--- config.mk ---
export PLATFORM = ihp-sg13g2
export DESIGN_NAME = tmds_std_dec_flat
export DESIGN_NICKNAME = d
export VERILOG_FILES = /design/src/rtl/tmds_std_dec_if.sv /design/src/rtl/tmds_std_dec.sv /design/src/flat_wrapper.sv
export SDC_FILE = /design/constraint.sdc
export NUM_CORES = 1
export LEC_CHECK = 0
export ABC_CLOCK_PERIOD_IN_PS = 2400
export BUFFER_PORTS_ARGS = -buffer_cell sg13g2_buf_2
export CAP_MARGIN = 25
export CORE_MARGIN = 25
export CORE_UTILIZATION = 60
export CTS_CLUSTER_SIZE = 4
export DETAILED_ROUTE_END_ITERATION = 16
export GPL_TIMING_DRIVEN = 0
export PLACE_DENSITY = 0.86
export SLEW_MARGIN = 20
export SYNTH_ARGS = -nofsm -noshare
export SYNTH_HDL_FRONTEND = slang
export SYNTH_SLANG_ARGS = --single-unit
--- constraint.sdc ---
create_clock -name clk -period 2.4 [get_ports clk]
set_input_delay 0.6 -clock clk [delete_from_list [all_inputs] [get_ports clk]]
set_output_delay 0.6 -clock clk [all_outputs]
set_load 0.005 [all_outputs]
--- src/rtl/tmds_std_dec_if.sv ---
// TMDS decoder channel bundle: raw deserialized word in, decoded symbol fields out.
// Latency: n/a (signal grouping only).
// Backpressure: none; one word per clock in and out.
interface tmds_std_dec_if;
    logic [9:0] din;
    logic       de;
    logic       c0;
    logic       c1;
    logic [7:0] dout;
    logic       locked;
    logic [3:0] offset;

    modport master (
        output din,
        input  de, c0, c1, dout, locked, offset
    );

    modport slave (
        input  din,
        output de, c0, c1, dout, locked, offset
    );
endinterface

--- src/rtl/tmds_std_dec.sv ---
// Single-channel TMDS decoder: bit-slip word alignment by control-token search, then symbol decode.
// Latency: a word captured on edge N is decoded onto the outputs at edge N+2.
// Backpressure: none; accepts and emits one word every clock.
module tmds_std_dec #(
    parameter int LOCK_TOKENS   = 16,
    parameter int SEARCH_WINDOW = 2048,
    parameter int LOSS_WINDOW   = 4096
) (
    input  logic          clk,
    input  logic          reset,
    tmds_std_dec_if.slave bus
);
    localparam int RUN_W  = $clog2(LOCK_TOKENS + 1);
    localparam int WIN_W  = $clog2(SEARCH_WINDOW);
    localparam int MISS_W = $clog2(LOSS_WINDOW);
    localparam logic [RUN_W-1:0]  RUN_LAST  = RUN_W'(LOCK_TOKENS - 1);
    localparam logic [WIN_W-1:0]  WIN_LAST  = WIN_W'(SEARCH_WINDOW - 1);
    localparam logic [MISS_W-1:0] MISS_LAST = MISS_W'(LOSS_WINDOW - 1);

    typedef enum logic {SEARCH, LOCKED} state_t;

    state_t            state;
    logic [9:0]        cur;
    logic [9:0]        prev;
    logic [RUN_W-1:0]  tok_run;
    logic [WIN_W-1:0]  win_cnt;
    logic [MISS_W-1:0] miss_cnt;

    logic [19:0] window;
    logic [9:0]  q;
    logic        is_tok;
    logic [1:0]  tok_c;
    logic [8:0]  t;
    logic [7:0]  d;
    logic [3:0]  next_offset;

    assign window      = {cur, prev};
    assign next_offset = (bus.offset == 4'd9) ? 4'd0 : bus.offset + 4'd1;

    // prev holds the earlier word, so offset k takes the last 10-k bits of prev then k bits of cur
    always_comb begin
        q = window[9:0];
        for (int k = 1; k < 10; k++) begin
            if (bus.offset == 4'(k)) begin
                q = window[k +: 10];
            end
        end
    end

    always_comb begin
        is_tok = 1'b1;
        tok_c  = 2'b00;
        case (q)
            10'h354: tok_c = 2'b00;
            10'h0AB: tok_c = 2'b01;
            10'h154: tok_c = 2'b10;
            10'h2AB: tok_c = 2'b11;
            default: is_tok = 1'b0;
        endcase
    end

    always_comb begin
        t    = {q[8], q[9] ? ~q[7:0] : q[7:0]};
        d    = 8'h00;
        d[0] = t[0];
        for (int i = 1; i < 8; i++) begin
            d[i] = t[8] ? (t[i] ^ t[i-1]) : ~(t[i] ^ t[i-1]);
        end
    end

    always_ff @(posedge clk) begin
        if (reset) begin
            state      <= SEARCH;
            cur        <= '0;
            prev       <= '0;
            tok_run    <= '0;
            win_cnt    <= '0;
            miss_cnt   <= '0;
            bus.offset <= 4'd0;
            bus.locked <= 1'b0;
            bus.de     <= 1'b0;
            bus.c0     <= 1'b0;
            bus.c1     <= 1'b0;
            bus.dout   <= 8'h00;
        end else begin
            prev <= cur;
            cur  <= bus.din;
            case (state)
                SEARCH: begin
                    bus.de   <= 1'b0;
                    bus.c0   <= 1'b0;
                    bus.c1   <= 1'b0;
                    bus.dout <= 8'h00;
                    // a completed token run wins over a window expiry on the same edge
                    if (is_tok && tok_run == RUN_LAST) begin
                        state      <= LOCKED;
                        bus.locked <= 1'b1;
                        tok_run    <= '0;
                        win_cnt    <= '0;
                        miss_cnt   <= '0;
                    end else if (win_cnt == WIN_LAST) begin
                        bus.offset <= next_offset;
                        tok_run    <= '0;
                        win_cnt    <= '0;
                    end else begin
                        tok_run <= is_tok ? tok_run + 1'b1 : '0;
                        win_cnt <= win_cnt + 1'b1;
                    end
                end
                LOCKED: begin
                    if (is_tok) begin
                        miss_cnt <= '0;
                        bus.de   <= 1'b0;
                        bus.c0   <= tok_c[0];
                        bus.c1   <= tok_c[1];
                        bus.dout <= 8'h00;
                    end else if (miss_cnt == MISS_LAST) begin
                        state      <= SEARCH;
                        bus.locked <= 1'b0;
                        bus.offset <= next_offset;
                        tok_run    <= '0;
                        win_cnt    <= '0;
                        miss_cnt   <= '0;
                        bus.de     <= 1'b0;
                        bus.c0     <= 1'b0;
                        bus.c1     <= 1'b0;
                        bus.dout   <= 8'h00;
                    end else begin
                        miss_cnt <= miss_cnt + 1'b1;
                        bus.de   <= 1'b1;
                        bus.dout <= d;
                    end
                end
                default: state <= SEARCH;
            endcase
        end
    end
endmodule

--- src/flat_wrapper.sv ---
// flat-port wrapper written by rule: the top's interface ports become plain ports
module tmds_std_dec_flat 
#(
    parameter int LOCK_TOKENS   = 16,
    parameter int SEARCH_WINDOW = 2048,
    parameter int LOSS_WINDOW   = 4096
)
  (clk, reset, bus_din, bus_de, bus_c0, bus_c1, bus_dout, bus_locked, bus_offset);
  tmds_std_dec_if bus_i ();
  input  logic clk;
  input  logic reset;
  input wire logic [$bits(bus_i.din)-1:0] bus_din;
  output wire logic [$bits(bus_i.de)-1:0] bus_de;
  output wire logic [$bits(bus_i.c0)-1:0] bus_c0;
  output wire logic [$bits(bus_i.c1)-1:0] bus_c1;
  output wire logic [$bits(bus_i.dout)-1:0] bus_dout;
  output wire logic [$bits(bus_i.locked)-1:0] bus_locked;
  output wire logic [$bits(bus_i.offset)-1:0] bus_offset;
  assign bus_i.din = bus_din;
  assign bus_de = bus_i.de;
  assign bus_c0 = bus_i.c0;
  assign bus_c1 = bus_i.c1;
  assign bus_dout = bus_i.dout;
  assign bus_locked = bus_i.locked;
  assign bus_offset = bus_i.offset;
  tmds_std_dec #(.LOCK_TOKENS(LOCK_TOKENS), .SEARCH_WINDOW(SEARCH_WINDOW), .LOSS_WINDOW(LOSS_WINDOW)) u_core (.clk(clk), .reset(reset), .bus(bus_i));
endmodule
# Word level (Yosys, flattened, before mapping)
# Cells that the tools add are included.
[totals] register_bits=65 latch_bits=0 mem_bits_rw=0 romBits=0 inputBits=12 out_inout_bits=16 word_cells=116 mem_count=0
[classes] add_sub_neg=4 multipliers=0 div_mod_pow=0 order_cmp=0 n_eq_ne=22 shift=0 muxes=57 bitwise=16 n_reduce_logical=5
[op_table] operator="$mux W10" n=9
[op_table] operator="$mux W11" n=4
[op_table] operator="$mux W12" n=3
[op_table] operator="$mux W5" n=5
[op_table] operator="$mux W8" n=3
[op_table] operator="$pmux W12 S2" n=1
[op_table] operator="$pmux W11 S2" n=1
[op_table] operator="$eq A10 B10 Y1 const B" n=2
[op_table] operator="$mux W4" n=5
[op_table] operator="$mux W1" n=17
[op_table] operator="$eq A4 B3 Y1 const B" n=4
[op_table] operator="$pmux W8 S2" n=1
[op_table] operator="$add A12 B1 Y12 const B" n=1
[op_table] operator="$eq A12 B12 Y1 const B" n=1
[op_table] operator="$add A11 B1 Y11 const B" n=1
[op_table] operator="$eq A11 B11 Y1 const B" n=1
[op_table] operator="$eq A10 B8 Y1 const B" n=1
[op_table] operator="$eq A10 B9 Y1 const B" n=1
[op_table] operator="$pmux W1 S2" n=5
[op_table] operator="$pmux W5 S2" n=1
[op_table] operator="$eq A4 B2 Y1 const B" n=2
[op_table] operator="$eq A4 B4 Y1 const B" n=2
[op_table] operator="$not A1 Y1" n=8
[op_table] operator="$not A8 Y8" n=1
[op_table] operator="other kinds (15)" n=24

# Longest topological paths before layout
[logic_depth] ltp_word=18 depth_mapped=17 ltp_nobuf=10

# Least setup slack after synthesis
# No wires, ideal clock.
[synth_path] path_type="register to register" from="register u_core.bus.offset[2] (netlist name)" to="register u_core.win_cnt[10]" setup_time_ns=0.138 arrival_time_ns=1.869 slack_ns=0.393 stages_incl_launch_ff=15 n_path_buf=4 path_cell_list="dfrbpq_1 -> buf_16 -> nand2b_2 -> buf_8 -> o21ai_1 -> a21oi_1 -> o21ai_1 -> nand3_1 -> and4_2 -> a22oi_1 -> buf_8 -> o21ai_1 -> buf_8 -> or4_1 -> a221oi_1"
[synth_via] elab_chain_len=16
[synth_rtl] item="$eq A4 B1 Y1" line="tmds_std_dec.sv:44" rtl="if (bus.offset == 4'(k)) begin"
[synth_rtl] item="$mux W10 (8 in series)" line="tmds_std_dec.sv:44"
[synth_rtl] item="$mux W10 *" line="tmds_std_dec.sv:44"
[synth_rtl] item="$eq A10 B10 Y1, or another cell as far along" line="tmds_std_dec.sv:53" rtl="case (q)"
[synth_rtl] item="$reduce_or A4 Y1 (no source line) *"
[synth_rtl] item="$mux W1 *" line="tmds_std_dec.sv:53"
[synth_rtl] item="$logic_and A1 B1 Y1" line="tmds_std_dec.sv:95" rtl="if (is_tok && tok_run == RUN_LAST) begin"
[synth_rtl] item="$mux W11" line="tmds_std_dec.sv:95"
[synth_rtl] item="$pmux W11 S2" line="tmds_std_dec.sv:88" rtl="case (state)"
[synth_rtl] item="to (signal assigned)" line="tmds_std_dec.sv:107" rtl="win_cnt <= win_cnt + 1'b1;"
[synth_rtl] item="to (decl)" line="tmds_std_dec.sv:26" rtl="logic [WIN_W-1:0] win_cnt;"
# Mark *: on every way between the ends. The rest lies on a longest branch, timed or not.
# A chain may end at the register's enable or synchronous reset.

# Final worst setup path
[layout_path] from="register u_core.bus.offset[2] (netlist name)" to="register u_core.miss_cnt[4]"
[layout_via] elab_chain_len=15
[layout_rtl] item="$eq A4 B1 Y1" line="tmds_std_dec.sv:44"
[layout_rtl] item="$mux W10 (8 in series)" line="tmds_std_dec.sv:44"
[layout_rtl] item="$mux W10 *" line="tmds_std_dec.sv:44"
[layout_rtl] item="$eq A10 B10 Y1, or another cell as far along" line="tmds_std_dec.sv:53"
[layout_rtl] item="$reduce_or A4 Y1 (no source line) *"
[layout_rtl] item="$mux W1 *" line="tmds_std_dec.sv:53"
[layout_rtl] item="$mux W12 / $logic_and A1 B1 Y1 (equally long branches)" line="tmds_std_dec.sv:111, tmds_std_dec.sv:95"
[layout_rtl] item="$pmux W12 S2 / $ne A2 B1 Y1 (equally long branches)"
[layout_rtl] item="to (signal assigned)" line="tmds_std_dec.sv:129" rtl="miss_cnt <= miss_cnt + 1'b1;"
[layout_rtl] item="to (decl)" line="tmds_std_dec.sv:27" rtl="logic [MISS_W-1:0] miss_cnt;"
# Marks and branches as above.

==> impl_results.md <==
* Status: finished with violations
* Failing checks: max-fanout violations, negative setup slack
* Worst min-delay path class: register to register
* Setup ws final at -0.0296 ns
* Finished Layout Cells at between 700 and 800
* CP cell instances: buf_16 > buf_16 > nand2b_2 > buf_8 > buf_4 > o21ai_1 > a21oi_1 > o21ai_1 > nand3_1 > and4_2 > buf_1 > a221oi_1 > buf_1 > buf_2 > buf_2 > nand2_1 > a21o_1 > a21oi_2
* Yosys warns at 1
* Compound-cell area share of the yosys netlist at between 10% and 20%
* CP delay by family, top: compound AO/OA/AOI/OAI gates
* Largest area contributor in the netlist: dfrbpq_1
* Wire per inst at 25.9 microns
* Setup TNS at -0.174 ns
* Slew Viols, Final at 0
* Max-slew headroom at about nine tenths
* I/O pins at 28
* Clock skew at slightly above 0.006 ns
* WS Path Type: register to register
* DP Wirelength at about 14,000 microns
* Mux cell area share after synthesis at under 10%
* Avg Inst Size Synth at around 14 sq um
* Seq cells post-synth at 65
* 1st-pass router iterations at 4
* Worst-path maximum fanout at 8
* Synth top area cells: dfrbpq_1 (37%), o21ai_1 (6.0%), a221oi_1 (4.4%), nor2_1 (4.3%), a21oi_1 (3.5%)
* Max cap viols at 0
* DRC at 0
* Initial Util at 61.3%
* Well Taps at 0
* Global-route wire length before repair at around 30,000 microns
* Number of H-tree levels at 4
* P&R area growth vs syn at 28.5%
* Synth Flop Type: dfrbpq_1
* Crit path capture type: register
* Xor and xnor fraction of the mapped netlist area at between 2 and 2.5%
* Worst EP required at around 2.6 ns
* Final setup vio count at 9
* Largest net degree at the start of global routing at 17
* Gr usage total at about 8.9%
* Routability cong. at 0.563
* Grt ovf at 0
* Net count reported at finish at approximately 800
* Post-synthesis sequential area ratio at a little under two fifths
* Die Ht at about 170 microns
* PD cells at between 200 and 250 nW/um^2
* Final hold slack at around 0.28 ns
* Worst Tran Pin Value at between 0.2 and 0.3 ns
* Inserted Clock Buffers at 17
* CTS tree: done
* DR iter-0 viols at 600
* Synth top area share at 37.4%
* IO Port Bufs at 26
* Largest family of logic cells by synthesized area: simple AND/OR/NAND/NOR gates
* Unrepaired setup endpoints after global routing: true
* Max incr delay on CP at between 0.2 and 0.25 ns
* Pleak at just under 300 nW
* Clk sinks at between 60 and 70
* Vias in the first global route at ~4,700
* Clock Path Buffers at 2
* Core area at about 14,000 sq um
* Die span in x at about 170 microns
* Part of the cycle the worst path needs at 101%
* Count of cell types in the netlist at 39
* Mapped cell area at around 8500 sq um
* FILL cells at 507
* CP startpoint kind: register
* Row count at 31
* Post-Place Cells at between 700 and 800
* Vias/cell at between 6 and 7
* Buf/Inv on CP at 8
* Cells after Synth at about 600
* Final count of hold timing violations at 0
* Crit path DAT at 2.63 ns
* ANT nets after route at 0
* Worst-path clk slew at approximately 0.030 ns
* N_diodes at 0
* Final wirelength at a little over 20,000 microns
* Initial antenna violation count at 0
* Share of layout cells above drive strength 1 at a little under a fifth
* Worst-case vdd ir drop at 3.96 mV
* Final min period at 2.43 ns
* Fmax at a little over 400 MHz
* CTS Root Cell: buf_4
* Most common cell in the netlist: dfrbpq_1
* Vias at around 5,200
* Number of max-fanout violations in the final report at 1
* Critical path's slowest cell: dfrbpq_2
* Post-synth top cells: dfrbpq_1 (65), o21ai_1 (56), nor2_1 (51)
* Die area at around 29,000 sq um
* Simple-gate share of the synthesized area at between 20 and 30%
* Worst-Skew Late Latency at roughly 0.33 ns
==> registers in the layout, summed over array words and instances (netlist names), 4 cells and up <==
| register | count |
|---|---|
| u_core.cur | 10 |
| u_core.miss_cnt | 12 |
| u_core.bus.dout | 8 |
| u_core.tok_run | 5 |
| u_core.prev | 10 |
| u_core.bus.offset | 4 |
| u_core.win_cnt | 11 |
==> cell type report <==
cell class	count	area, sq um	share of cell area [%]
Buffer	49	818	7.48
Clock buffer	17	392	3.58
Clock inverter	15	81.6	0.747
Inverter	39	221	2.02
Multi-Input combinational cell	436	4440	40.6
Sequential cell	65	3190	29.2
Tie cell	65	472	4.31
Timing Repair Buffer	105	1310	12.0
==> power by group <==
part | internal, mW | switching, mW
Sequential | 1.49 | 0.0107
Combinational | 0.0470 | 0.0710
Clock | 0.520 | 0.327
Total | 2.05 | 0.409
==> metrics by stage <==
step	worst slack [ns]	instance area [sq um]	total power, mW	util, %
final	-0.0296	10900	2.46	78.7
after global routing	-0.189	10900	2.54	78.7
after CTS	0.00291	10300	2.47	73.8
after detailed placement	-0.613	9450	1.61	68.0
after global placement	0.0800	9210	1.61	66.3
after floorplan	0.393	8980	1.58	-
==> worst register-to-register path: cells and delay by family, from the launching register on <==
kind | cells | stage delay, ns
AO/OA/AOI/OAI | 6 | 0.81
buffers and inverters | 8 | 0.81
flip-flops | 1 | 0.21
AND/OR/NAND/NOR | 4 | 0.46
==> layer usage <==
metal	vias up	part of all wire (%)	global-route usage (%)	wire (microns)
Metal1	2415	-	-	-
Metal3	489	37	12.3	7490
Metal4	31	15	1.12	2990
Metal5	-	0.71	0	145
Metal2	2298	48	23.9	9860
==> repair_timing <==
| action | CTS | global route |
|---|---|---|
| resized for setup | 45 | 62 |
| setup buffers | 21 | 25 |
| pin swaps | 14 | 37 |
| endpoints found under the setup margin | 44 | 42 |
| hold buffers | 0 | 0 |
==> path summary, 6_finish.rpt <==
check / startpoint / end / slack, ns / cells after the start
hold / removal: u_core.cur[9] / u_core.prev[9] / 0.28 / 1
setup reg to reg: u_core.bus.offset[2] / u_core.miss_cnt[4] / -0.03 / 18
hold reg to reg: u_core.cur[9] / u_core.prev[9] / 0.28 / 1
setup / recovery: u_core.bus.offset[2] / u_core.miss_cnt[4] / -0.03 / 18
==> cells in the final DEF, fill, tap and decap left out, drive strengths merged, types with 8 or more instances in the layout <==
| master | synthesis | routed |
|---|---|---|
| a21o | 17 | 17 |
| a21oi | 33 | 33 |
| a221oi | 26 | 26 |
| a22oi | 14 | 14 |
| and2 | 19 | 19 |
| buf | 53 | 171 |
| dfrbpq | 65 | 65 |
| inv | 39 | 54 |
| mux2 | 12 | 12 |
| nand2 | 37 | 37 |
| nand2b | 34 | 34 |
| nand3 | 24 | 24 |
| nand3b | 9 | 9 |
| nor2 | 53 | 53 |
| nor2b | 27 | 27 |
| nor3 | 21 | 21 |
| o21ai | 56 | 56 |
| or2 | 19 | 19 |
| tiehi | 1 | 65 |
| xnor2 | 8 | 8 |
==> cells by family (layout without fill, tap and decap cells) <==
kind of cell	count (synthesis)	count (layout)
compound gates	146	146
xor+xnor	13	13
buf+inv	92	225
flops	65	65
mux	12	12
other cells	1	65
simple gates	265	265
Power figures use the tool's default switching activity.
